File: src/rtl/multi_alarm_controller.sv
// Multi-channel alarm controller: per-channel time match, ring timeout, snooze and off handling.
// Optional snooze feature enabled by defining MULTI_ALARM_SNOOZE_EN.
module multi_alarm_controller #(
  parameter int NUM_ALARMS     = 4,
  parameter int SNOOZE_MIN     = 5,
  parameter int RING_TIMEOUT_S = 60,
  parameter int ID_W           = 2
) (
  input  logic                    sys_clk,
  input  logic                    rst_n,
  input  logic                    clk_1hz_en,
  input  logic [4:0]              current_hours_in,
  input  logic [5:0]              current_minutes_in,
  input  logic [5*NUM_ALARMS-1:0] alarm_hours_in,
  input  logic [6*NUM_ALARMS-1:0] alarm_minutes_in,
  input  logic [NUM_ALARMS-1:0]   alarm_enable_in,
  input  logic                    alarm_off_btn,
  input  logic                    snooze_btn,
  output logic                    alarm_trigger_out,
  output logic [ID_W-1:0]         active_alarm_id_out,
  output logic                    snoozed_out
);

  // state      | meaning
  // ST_IDLE    | waiting for an unfired enabled channel to match current time
  // ST_RINGING | alarm sounding for active channel; ring timeout running
  // ST_SNOOZED | ring paused for active channel; snooze timer running
  typedef enum logic [1:0] {ST_IDLE, ST_RINGING, ST_SNOOZED} state_t;

  localparam int CNT_W = 11;
  localparam logic [CNT_W-1:0] RING_LAST   = CNT_W'(RING_TIMEOUT_S - 1);
  localparam logic [CNT_W-1:0] SNOOZE_LAST = CNT_W'(SNOOZE_MIN * 60 - 1);

  state_t                 state;
  logic [CNT_W-1:0]       cnt;
  logic [NUM_ALARMS-1:0]  fired;
  logic                   off_q;
  logic                   off_edge;
  logic                   snooze_edge;
  logic [NUM_ALARMS-1:0]  match;
  logic [NUM_ALARMS-1:0]  start_vec;
  logic                   start_ok;
  logic [ID_W-1:0]        start_id;
  logic                   active_en;

  assign off_edge = alarm_off_btn & ~off_q;

`ifdef MULTI_ALARM_SNOOZE_EN
  logic snooze_q;
  assign snooze_edge = snooze_btn & ~snooze_q;

  always_ff @(posedge sys_clk or negedge rst_n) begin
    if (!rst_n) snooze_q <= 1'b0;
    else        snooze_q <= snooze_btn;
  end
`else
  logic unused_snooze;
  assign unused_snooze = snooze_btn;
  assign snooze_edge   = 1'b0;
`endif

  always_comb begin
    match     = '0;
    start_vec = '0;
    start_ok  = 1'b0;
    start_id  = '0;
    active_en = 1'b0;
    for (int i = 0; i < NUM_ALARMS; i++) begin
      match[i] = alarm_enable_in[i]
                 && (alarm_hours_in[5*i +: 5] == current_hours_in)
                 && (alarm_minutes_in[6*i +: 6] == current_minutes_in);
      // ascending scan with a found flag gives lowest index priority
      if (match[i] && !fired[i] && !start_ok) begin
        start_ok     = 1'b1;
        start_id     = ID_W'(i);
        start_vec[i] = 1'b1;
      end
      if (ID_W'(i) == active_alarm_id_out) active_en = alarm_enable_in[i];
    end
  end

  // Fired flag only blocks re-triggering while the matching minute persists.
  always_ff @(posedge sys_clk or negedge rst_n) begin
    if (!rst_n) begin
      fired <= '0;
      off_q <= 1'b0;
    end else begin
      fired <= match & (fired | ((state == ST_IDLE) ? start_vec : '0));
      off_q <= alarm_off_btn;
    end
  end

  always_ff @(posedge sys_clk or negedge rst_n) begin
    if (!rst_n) begin
      state               <= ST_IDLE;
      cnt                 <= '0;
      alarm_trigger_out   <= 1'b0;
      active_alarm_id_out <= '0;
      snoozed_out         <= 1'b0;
    end else begin
      case (state)
        ST_IDLE: begin
          if (start_ok) begin
            state               <= ST_RINGING;
            cnt                 <= '0;
            alarm_trigger_out   <= 1'b1;
            active_alarm_id_out <= start_id;
          end
        end
        ST_RINGING: begin
          if (off_edge || !active_en) begin
            state               <= ST_IDLE;
            cnt                 <= '0;
            alarm_trigger_out   <= 1'b0;
            active_alarm_id_out <= '0;
            snoozed_out         <= 1'b0;
          end else if (snooze_edge) begin
            state             <= ST_SNOOZED;
            cnt               <= '0;
            alarm_trigger_out <= 1'b0;
            snoozed_out       <= 1'b1;
          end else if (clk_1hz_en) begin
            if (cnt == RING_LAST) begin
              state               <= ST_IDLE;
              cnt                 <= '0;
              alarm_trigger_out   <= 1'b0;
              active_alarm_id_out <= '0;
            end else begin
              cnt <= cnt + 1'b1;
            end
          end
        end
        ST_SNOOZED: begin
          if (off_edge || !active_en) begin
            state               <= ST_IDLE;
            cnt                 <= '0;
            alarm_trigger_out   <= 1'b0;
            active_alarm_id_out <= '0;
            snoozed_out         <= 1'b0;
          end else if (clk_1hz_en) begin
            if (cnt == SNOOZE_LAST) begin
              state             <= ST_RINGING;
              cnt               <= '0;
              alarm_trigger_out <= 1'b1;
              snoozed_out       <= 1'b0;
            end else begin
              cnt <= cnt + 1'b1;
            end
          end
        end
        default: begin
          state               <= ST_IDLE;
          cnt                 <= '0;
          alarm_trigger_out   <= 1'b0;
          active_alarm_id_out <= '0;
          snoozed_out         <= 1'b0;
        end
      endcase
    end
  end

endmodule

File: config.mk
export PLATFORM = ihp-sg13g2
export DESIGN_NAME = multi_alarm_controller
export DESIGN_NICKNAME = d
export VERILOG_FILES = /design/src/rtl/multi_alarm_controller.sv
export SDC_FILE = /design/constraint.sdc
export NUM_CORES = 1
export LEC_CHECK = 0
export BUFFER_PORTS_ARGS = -buffer_cell sg13g2_buf_2
export CAP_MARGIN = 20
export CORE_UTILIZATION = 45
export CTS_BUF_LIST = sg13g2_buf_4 sg13g2_buf_8
export CTS_CLUSTER_DIAMETER = 60
export DETAILED_ROUTE_END_ITERATION = 7
export GPL_TIMING_DRIVEN = 1
export HOLD_SLACK_MARGIN = 0.03
export PLACE_DENSITY = 0.73
export RECOVER_POWER = 50
export SLEW_MARGIN = 0
export SYNTH_ARGS = -nofsm -noshare
export SYNTH_HDL_FRONTEND = slang
export SYNTH_SLANG_ARGS = --single-unit
File: constraint.sdc
create_clock -name sys_clk -period 1.75 [get_ports sys_clk]
set_clock_uncertainty 0.15 [all_clocks]
set_input_delay 0.175 -clock sys_clk [delete_from_list [all_inputs] [get_ports sys_clk]]
set_output_delay 0.175 -clock sys_clk [all_outputs]
set_load 0.005 [all_outputs]
; ---- After elaboration in Yosys (flattened, before gate mapping)
; Cells that the tools add are included.
[totals]
ff_bits = 22
latch_bits = 0
mem_bits_rw = 0
mem_bits_ro = 0
input_bits = 64
word_cells = 112
n_memories = 0
[classes]
addsub = 1
n_mul = 0
div = 0
magnitude_cmp = 0
n_eq_ne = 22
shift = 0
n_mux = 47
bitwise = 5
n_reduce_logical = 30
[op_table]
columns = operator, n
row1 = 11-bit 2-to-1 mux, 7
row2 = 11-bit one-hot mux with 3 select lines, 1
row3 = 6-bit == test, 4
row4 = 1-bit 2-to-1 mux, 23
row5 = 2-bit 2-to-1 mux, 11
row6 = 5-bit == test, 4
row7 = 1-bit logical AND, 15
row8 = "3-bit inequality test, second input constant", 4
row9 = 2-bit one-hot mux with 3 select lines, 2
row10 = "11-bit by 1-bit adder with 11-bit output, second input constant", 1
row11 = "11-bit by 6-bit == test with 1-bit output, second input constant", 1
row12 = "11-bit by 9-bit == test with 1-bit output, second input constant", 1
row13 = 1-bit zero test, 8
row14 = 4-bit AND reduction, 2
row15 = "2-bit inequality test, second input constant", 3
row16 = 1-bit one-hot mux with 3 select lines, 2
row17 = 5-bit AND reduction, 1
row18 = 4-bit AND, 1
row19 = "2-bit == test, first input constant", 2
row20 = 2-bit zero test, 2
row21 = 4-bit 2-to-1 mux, 1
row22 = 4-bit bitwise OR, 1
row23 = 3-bit AND reduction, 1
row24 = "1-bit by 2-bit == test with 1-bit output, first input constant", 1
row25 = 5 further kinds, 6

; ---- Logic depth before layout (Yosys ltp)
; Gate-level depths: netlist (run 1).
[depth]
depth_word = 17
ltp_mapped = 7

; ---- Least setup slack after synthesis (run 1)
; Ideal clock, no wire load.
[synth_path]
path_kind = flip-flop to flip-flop
startpoint = register active_alarm_id_out[0]
endpoint = register active_alarm_id_out[0]
setup_ps = 118
arrival_time_ps = 951
required_ps = 1482
setup_slack_ps = 531
path_stages_with_launch = 7
synth_period_minus_slack_ps = 1219
cell_sequence = dfrbpq_1 mux4_1 nand3_1 buf_2 a21o_2 mux2_1 and3_1
[synth_between]
elab_chain_len = 9
[synth_rtl]
columns = element, line
row1 = from (decl), 20  ; output logic [ID_W-1:0] active_alarm_id_out,
row2 = from (signal assigned), 107  ; active_alarm_id_out <= start_id;
row3 = 2-bit zero test, 78  ; if (ID_W'(i) == active_alarm_id_out) active_en = alarm_enable_in[i];
row4 = 1-bit 2-to-1 mux (3 in a row), 78
row5 = 1-bit 2-to-1 mux *, 78
row6 = 1-bit zero test *, "111, 134"
row7 = 1-bit logical OR *, "111, 134"
row8 = 3-bit inequality test (no line) (tied with other cells), --
row9 = 4-bit AND reduction (no line) or 2-bit one-hot mux with 3 select lines (tied branches), --
; Mark *: on every way between the ends. The rest lies on a longest branch, timed or not.
; A chain may end at the register's enable or synchronous reset.

; ---- Worst setup path in the final report (run 1)
[layout_path]
startpoint = input alarm_enable_in[0]
endpoint = register cnt[10]
[layout_between]
elab_chain_len = 15
[layout_rtl]
columns = element, line
row1 = from (decl), 16  ; input logic [NUM_ALARMS-1:0] alarm_enable_in,
row2 = 1-bit logical AND, 70  ; && (alarm_hours_in[5*i +: 5] == current_hours_in)
row3 = 1-bit logical AND, 71  ; && (alarm_minutes_in[6*i +: 6] == current_minutes_in);
row4 = 1-bit logical AND, 73  ; if (match[i] && !fired[i] && !start_ok) begin
row5 = 1-bit 2-to-1 mux, 73
row6 = 1-bit zero test, 73
row7 = 1-bit logical AND, 73
row8 = 1-bit 2-to-1 mux, 73
row9 = 1-bit zero test, 73
row10 = 1-bit logical AND, 73
row11 = 1-bit 2-to-1 mux, 73
row12 = 1-bit zero test, 73
row13 = 1-bit logical AND, 73
row14 = 1-bit 2-to-1 mux, 73
row15 = 2-bit inequality test (no line), --
row16 = 3-bit AND reduction (no line), --
row17 = to (signal assigned), 129  ; cnt <= cnt + 1'b1;
row18 = to (signal assigned), 147  ; cnt <= cnt + 1'b1;
row19 = to (decl), 35  ; logic [CNT_W-1:0] cnt;
; Parallel ways exist; a longest one is shown, timed or not.

==> results.txt, run 1 <==
Together, buffers and inverters on the worst path number 2. Before CTS, the worst setup slack after placement is 0.237 ns. The clock network accounts for 18.1% of the total power. The most common cell after layout, fill and taps aside is sg13g2_buf_2. The run finished with clean final reports.

The area of the mapped netlist came out at 2950 um2. The number of max-fanout violations in the final report is 0. The synthesis warning total is 1. In this run the remaining antenna-violating nets after routing total 0.

The number of cells traversed by the worst register-to-register path is 6. The data required time of the critical path is 1.67 ns. The count of inserted antenna diode cells came out at 0. The cell area power density is 302 nW/um2.

The largest fanout of any net on the critical path is 6. The total number of clock tree sinks is 19. The total DRC errors in the routed layout came out at 0. The area of the placeable core came out at 6400 um2.

In the post-synthesis netlist, the biggest area contributors are sg13g2_dfrbpq_1, sg13g2_xnor2_1, sg13g2_nand4_1. The max-slew violation count is 0. The sequential share of power is 61.0%. The largest net degree at the start of global routing is 9. The biggest cell delay along the critical path came out at 0.36 ns. The number of placement rows is 21. The die is 116 um wide. The first global-routing pass estimated 10,700 um of wire. The worst-case IR drop observed on VDD is 1850 uV. The number of buffers on the longest clock path is 2.

The utilization after layout came out at 56.9%. The biggest area contributor in the post-synthesis netlist is sg13g2_dfrbpq_1. The arrival time at the worst endpoint is 1.42 ns.

Synthesis produced a netlist whose cell count is 202. The signal on the critical path passes through dlygate4sd3_1 -> buf_2 -> nand4_1 -> nor2_1 -> a221oi_1 -> and2_2 -> a21o_1. The worst register-to-register path begins at cnt[0]. The library cells used most frequently in the layout, excluding fill and tap cells, are sg13g2_buf_2, sg13g2_xnor2_1, sg13g2_dfrbpq_1. The placed instance area is 3520 um2.

Using the TritonRoute via totals, the vias-per-cell ratio works out to 5.82. Across the placement rows, the number of tap cells is 0. After clock tree synthesis, the clock-pin slew on the worst setup and hold paths is 0.04 ns. The final worst-path setup slack is 0.248 ns.

The shortest clock period the worst path allows after layout came out at 1.50 ns. The worst setup path is launched from an input port. The signed area change from the synthesized netlist to the final layout is 23.4%.

The total track usage is 7.04%. The achievable frequency came out at 666 MHz. The number of library cell types mapped by synthesis is 35. The final critical-path share of the clock period is 85.8%. The detailed router put a total of 3760 um of wire on Metal2.

In the final layout, the share of cells above drive strength 1 is 27.1%. In this run the worst hold path is classified as in2reg. After synthesis, the largest area contributor takes up 31.6% of total cell area. The number of top-level design ports came out at 68. The slew at the pin with the worst max-slew slack came out at 0.371 ns. The total clock buffers created by CTS is 5. The leakage power came out at 0.189 uW. In this run the number of H-tree levels came out at 2. The class of the most critical setup path is in2reg. The post-synth net total is 266.

Setup repair after global routing left no endpoint under its margin. The residual overflow from global routing came out at 0. The final number of setup-violating endpoints came out at 0. The headroom to the max-slew limit came out at 85.2%.

The port buffer count came out at 65. The main flop type after synthesis is sg13g2_dfrbpq_1. The violation count after the first detailed-route iteration is 75.

The die outline height came out at 116 um. In this run, synthesis produced a sequential element count of 19. Summed over all failing endpoints, the final setup total negative slack is 0 ns.

The kind of end point of the critical path is a register. The switching power as a share of total power is 21.3%. The design internal power came out at 864 uW. The clock latency of the later-clocked register in the worst-skew pair is 0.18 ns. The logic depth of the worst setup path including buffers came out at 7. The number of global-route vias before repair is 1,717.

In this run the clock root is driven by a sg13g2_buf_4. After detailed routing, the average wire length per cell comes to 24.2 um. After routing the design area is 3640 um2. Sequential elements use 31.6% of the synthesized area. The total half-perimeter wirelength after legalization and detailed placement came out at 5750 um. The number of antenna violations at the first check in global routing is 0. The hold violation total from the final report came out at 0. The count of maximum capacitance violations is 0.

The effective utilization at floorplan is 46.1%. The pre-antenna-repair detailed-routing pass consisted of 4 iterations. The total wire length after detailed routing came out at 6720 um.

The endpoint identified for the worst register-to-register timing path is cnt[10]. The average instance area after synthesis came out at 14.6 um2. Wire segments on Metal3 add up to 2810 um in the final route. The end of the critical path is cnt[10]. The number of nets in the final layout is 342. The timing startpoint of the critical path is alarm_enable_in[0]. The internal reg-to-reg setup slack came out at 0.40 ns.

The overall die area is 13,400 um2. The wire length on Metal4 came out at 145 um. The detailed router placed 1,612 vias in this run.

On the critical path the largest part of the delay comes from compound AO/OA/AOI/OAI gates. The logic gate share of total power is 20.9%. The clock tree from TritonCTS is done. Routability-driven placement finished with a final weighted congestion of 0.546. For this design the total switching power over the nets is 233 uW.

For this design, the slowest cell found on the critical path is sg13g2_dlygate4sd3_1.
==> cell usage after synthesis, types with 2 or more instances <==
cell type,count
sg13g2_buf_2,2
sg13g2_nor4_2,2
sg13g2_a21oi_1,15
sg13g2_nand3_1,11
sg13g2_nor3_1,3
sg13g2_nor3_2,3
sg13g2_dfrbpq_1,19
sg13g2_and3_1,2
sg13g2_o21ai_1,11
sg13g2_buf_1,2
sg13g2_nor2_1,8
sg13g2_nand4_1,18
sg13g2_xnor2_1,39
sg13g2_nand2_1,12
sg13g2_nor2b_1,3
sg13g2_a21o_1,7
sg13g2_nand2b_1,13
sg13g2_inv_1,7
sg13g2_and2_1,5
sg13g2_nor4_1,5
==> registers in the layout, indices dropped and copies added, names as in the netlist <==
name                 flops
off_q                    1
cnt                     11
fired                    4
alarm_trigger_out        1
active_alarm_id_out      2
==> metrics by stage <==
step	instances	hold WS (ns)	power, uW
finish	277	0.0435	1100
CTS	276	0.0315	1100
global placement	268	0.124	895
detailed placement	268	0.124	901
floorplan	202	0.0572	799
global route	277	0.0361	1150
==> worst min path at each step <==
stage | startpoint | endpoint | slack (ns) | depth (start not counted)
global route | alarm_enable_in[3] | fired[3] | 0.04 | 3
floorplan | alarm_off_btn | off_q | 0.06 | 0
finish | alarm_enable_in[3] | fired[3] | 0.04 | 3
CTS | rst_n | cnt[1] | 0.03 | 1
detailed placement | alarm_off_btn | off_q | 0.12 | 1
global placement | alarm_off_btn | off_q | 0.12 | 1
==> layout make-up <==
type	instances	area (um2)
tie	1	7.26
fill	364	2760
timing repair buffer	75	682
inverter	7	38.1
sequential	19	931
multi-input combinational	169	1900
clock buffer	5	72.6
clock inverter	1	5.44
==> power by group through the flow <==
stage	Clock (uW)	Sequential [uW]	Combinational (uW)
finish	199	670	229
global route	223	675	251
CTS	206	670	229
detailed placement	0	676	225
global placement	0	677	218
floorplan	0	668	131
==> routing by layer <==
layer	global-route usage [%]	part of all wire, %	vias up
Metal5	0	0	-
Metal4	0	2.2	0
Metal3	10.5	42	30
Metal2	18.8	56	703
Metal1	-	-	879
==> cells by family (layout without fill, tap and decap cells) <==
group                  Yosys count  in the layout  synth area share [%]
AO/OA/AOI/OAI                   37             37                  12.9
flip-flops                      19             19                  31.6
XOR/XNOR                        39             39                  19.2
other                            1              1                 0.246
multiplexers                     2              2                  1.91
AND/OR/NAND/NOR                 91             91                  30.6
buffers and inverters           13             88                  3.69
==> worst reg2reg max path, stage delays in order, from the launching register on <==
cell             delay, ns
sg13g2_dfrbpq_1       0.26
sg13g2_nand4_1        0.22
sg13g2_nor2_2         0.17
sg13g2_nand4_1        0.19
sg13g2_nor3_2         0.09
sg13g2_a21o_1         0.09
sg13g2_a21o_1         0.07
==> timing repair <==
| item | 4_1_cts | 5_1_grt |
|---|---|---|
| setup buffers | 0 | 0 |
| resized for setup | 0 | 0 |
| hold buffers | 2 | 1 |
| setup endpoints to repair | 0 | 0 |
| hold endpoints to repair | 2 | 2 |
(Power assumes the default switching activity.)
==> run 2, diff against run 1 <==
--- a/config.mk
+++ b/config.mk
@@ -7,13 +7,13 @@
 export LEC_CHECK = 0
 export BUFFER_PORTS_ARGS = -buffer_cell sg13g2_buf_2
 export CAP_MARGIN = 20
-export CORE_UTILIZATION = 45
+export CORE_UTILIZATION = 48
 export CTS_BUF_LIST = sg13g2_buf_4 sg13g2_buf_8
 export CTS_CLUSTER_DIAMETER = 60
 export DETAILED_ROUTE_END_ITERATION = 7
 export GPL_TIMING_DRIVEN = 1
 export HOLD_SLACK_MARGIN = 0.03
-export PLACE_DENSITY = 0.73
+export PLACE_DENSITY = 0.8
 export RECOVER_POWER = 50
 export SLEW_MARGIN = 0
 export SYNTH_ARGS = -nofsm -noshare
==> constraint.sdc (replaced) <==
create_clock -name sys_clk -period 1.2 [get_ports sys_clk]
set_clock_uncertainty 0.15 [all_clocks]
set_input_delay 0.12 -clock sys_clk [delete_from_list [all_inputs] [get_ports sys_clk]]
set_output_delay 0.12 -clock sys_clk [all_outputs]
set_load 0.005 [all_outputs]
==> results.txt, run 2 (synthesis gave the netlist of run 1 again) <==
In this run the remaining antenna-violating nets after routing total 0. The die boundary width came out at 113 um. The worst setup path is launched from a register. In the final layout, the share of cells above drive strength 1 is 28.9%.

The congestion estimate from routability-driven global placement came to 0.576. The maximum vdd drop came out at 1250 uV. For this design the static power due to leakage is 0.132 uW. The wire length on Metal2 is 4070 um. The flow ran to the end, and the final reports show no timing, DRC or antenna violations. The largest fanout of any net on the critical path came out at 6.

In this run, CTS created clock tree buffers numbering 5. In this run the critical register-to-register path is captured at cnt[9]. Summed over all nets, wire length on Metal4 after detailed routing comes to 411 um. The effective utilization at floorplan is 50.2%. The worst hold path begins at alarm_enable_in[0]. Power spread over the standard cell area amounts to 407 nW/um2. More flip-flops sit in one register than any other, and that register is cnt. The number of buffers on the longest clock path came out at 2. The hold violation total from the final report came to 0. The total DRC errors in the routed layout came out at 0. Tracing the worst setup path back leads to its startpoint at active_alarm_id_out[0].

The count of inserted antenna diode cells came out at 0. The total overflow left after global routing is 0. Entering global routing, the biggest net connects 9 pins.

The max-slew violation count was 0. The number of global-route vias before repair came out at 1,892. Dividing the detail-routed wire length by the instance count gives 22.6 um.

In the final layout, the registers with the most flip-flops are cnt (11), fired (4), active_alarm_id_out (2). For hold timing, the worst endpoint is fired[0]. The register area came out at 936 um2. The layout has 298 filler cells. The die outline height is 113 um. The total track usage came out at 8.47%.

In this run the critical register-to-register path is launched from active_alarm_id_out[0]. The final number of setup-violating endpoints came out at 0. The count of buffers added on input and output ports is 65. By startpoint and endpoint, the worst setup path is classified as reg2reg. The area of the placeable core came out at 5880 um2.

At the worst endpoint, the required time is 1.12 ns. The total area of multi-input combinational cells came out at 1950 um2. In the layout the commonest cells are sg13g2_buf_2, sg13g2_buf_1, sg13g2_xnor2_1. The routed design uses 2960 um of Metal3 wire.

The overall die area came out at 12,900 um2. The total half-perimeter wirelength after legalization and detailed placement is 6340 um. The global-route wire length before repair is 11,900 um. During tapcell insertion the tool placed 0 well taps. Across all hold checks on the routed design, the worst slack comes to 0.0508 ns.

The number of iterations in the first detailed-routing pass is 4. Overall power consumption after layout is estimated at 1680 uW. The shortest clock period the worst path allows after layout is 1.19 ns. The tree is rooted in a sg13g2_buf_4. The number of antenna violations at the first check in global routing came out at 0. Measured against its own limit, the worst slew margin works out to 90.9%. The count of maximum capacitance violations is 0. Setup repair after global routing could not meet its margin everywhere. The number of flip-flops in the largest register is 11.

The clock tree from TritonCTS is done. The worst hold path depth came out at 4. The worst min-delay path class is in2reg. The clock transition at the registers of the reported paths is 0.04 ns.

In the routed layout, each cell is associated on average with a via count of 5.77. The total number of clock tree sinks came out at 19. The most common cell after layout, fill and taps aside is sg13g2_buf_2. The routed via count is 1,897. The detailed router finished its first iteration with 143 violations. The arrival time at the worst endpoint came out at 1.11 ns. In the final design database the tool counted 392 nets.

The achievable frequency came out at 841 MHz. The number of max-fanout violations in the final report was 0. At the pin with the least slew margin, the transition time is 0.229 ns. The initialized floorplan defines 20 standard-cell rows. The signed area change from the synthesized netlist to the final layout is 40.2%. STA classifies the critical path endpoint as a register. The number of top-level design ports is 68. The number of cells on the worst reg-to-reg path is 7. The number of levels the H-tree was split into is 2.

The total wire length after detailed routing came out at 7440 um. The clock latency of the later-clocked register in the worst-skew pair came out at 0.19 ns. The final critical-path share of the clock period came out at 99.1%.

The internal reg-to-reg setup slack is 0.01 ns.
run 2: cell count changes in the layout (fill, tap and decap cells not counted), sizes merged:
cell  previous run  this run
inv              8        10
buf             77       127
run 2: what timing repair did:
| action | CTS | global route |
|---|---|---|
| setup buffers | 0 | 4 |
| hold buffers | 3 | 0 |
| gates resized for setup | 0 | 15 |
| endpoints found under the setup margin | 0 | 14 |
| endpoints found under the hold margin | 6 | 0 |
run 2: worst max-delay path, stage by stage (launching register included):
cell,delay [ns]
sg13g2_dfrbpq_2,0.19
sg13g2_mux4_1,0.20
sg13g2_nand3_1,0.10
sg13g2_buf_4,0.13
sg13g2_buf_8,0.08
sg13g2_nand2b_1,0.07
sg13g2_and2_1,0.08
sg13g2_a21oi_2,0.06
run 2: layout make-up:
class / instances / area share (%)
repair buffers: 125 / 27.0
clock buffers: 5 / 1.75
multi-input cells: 169 / 47.1
inverters: 7 / 0.921
clock inverters: 3 / 0.395
tie cells: 1 / 0.175
flip-flops and latches: 19 / 22.6
run 2: metal layers:
layer	vias to the layer above	track usage (%)	part of all wire [%]
Metal5	-	0	0
Metal4	0	0	5.5
Metal3	72	11.6	40
Metal2	841	23.8	55
Metal1	984	-	-
run 2: worst max-delay path by stage:
| stage | endpoint | slack, ns | cells past startpoint |
|---|---|---|---|
| finish | cnt[9] | 0.01 | 7 |
| global route | cnt[10] | -0.08 | 6 |
| global placement | active_alarm_id_out[0] | -0.12 | 9 |
| CTS | cnt[7] | 0.005 | 7 |
| floorplan | active_alarm_id_out[0] | 0.004 | 6 |
| detailed placement | cnt[6] | -0.15 | 8 |
run 2: metrics by stage:
stage | TNS, ns | instances | util (%) | setup slack [ns] | area [um2]
3_3_place_gp | -1.54 | 314 | 66.1 | -0.120 | 3880
3_5_place_dp | -1.95 | 314 | 66.1 | -0.153 | 3880
4_1_cts | 0 | 325 | 68.4 | 0.00505 | 4020
2_1_floorplan | 0 | 202 | - | 0.00403 | 2950
5_1_grt | -0.358 | 329 | 70.4 | -0.0774 | 4140
6_report | 0 | 329 | 70.4 | 0.0111 | 4140
run 2: report_power, final:
| part | switching (uW) | total, uW | internal (uW) |
|---|---|---|---|
| registers | 20.4 | 951 | 931 |
| clock network | 147 | 307 | 161 |
| logic | 206 | 426 | 220 |
| total | 373 | 1680 | 1310 |
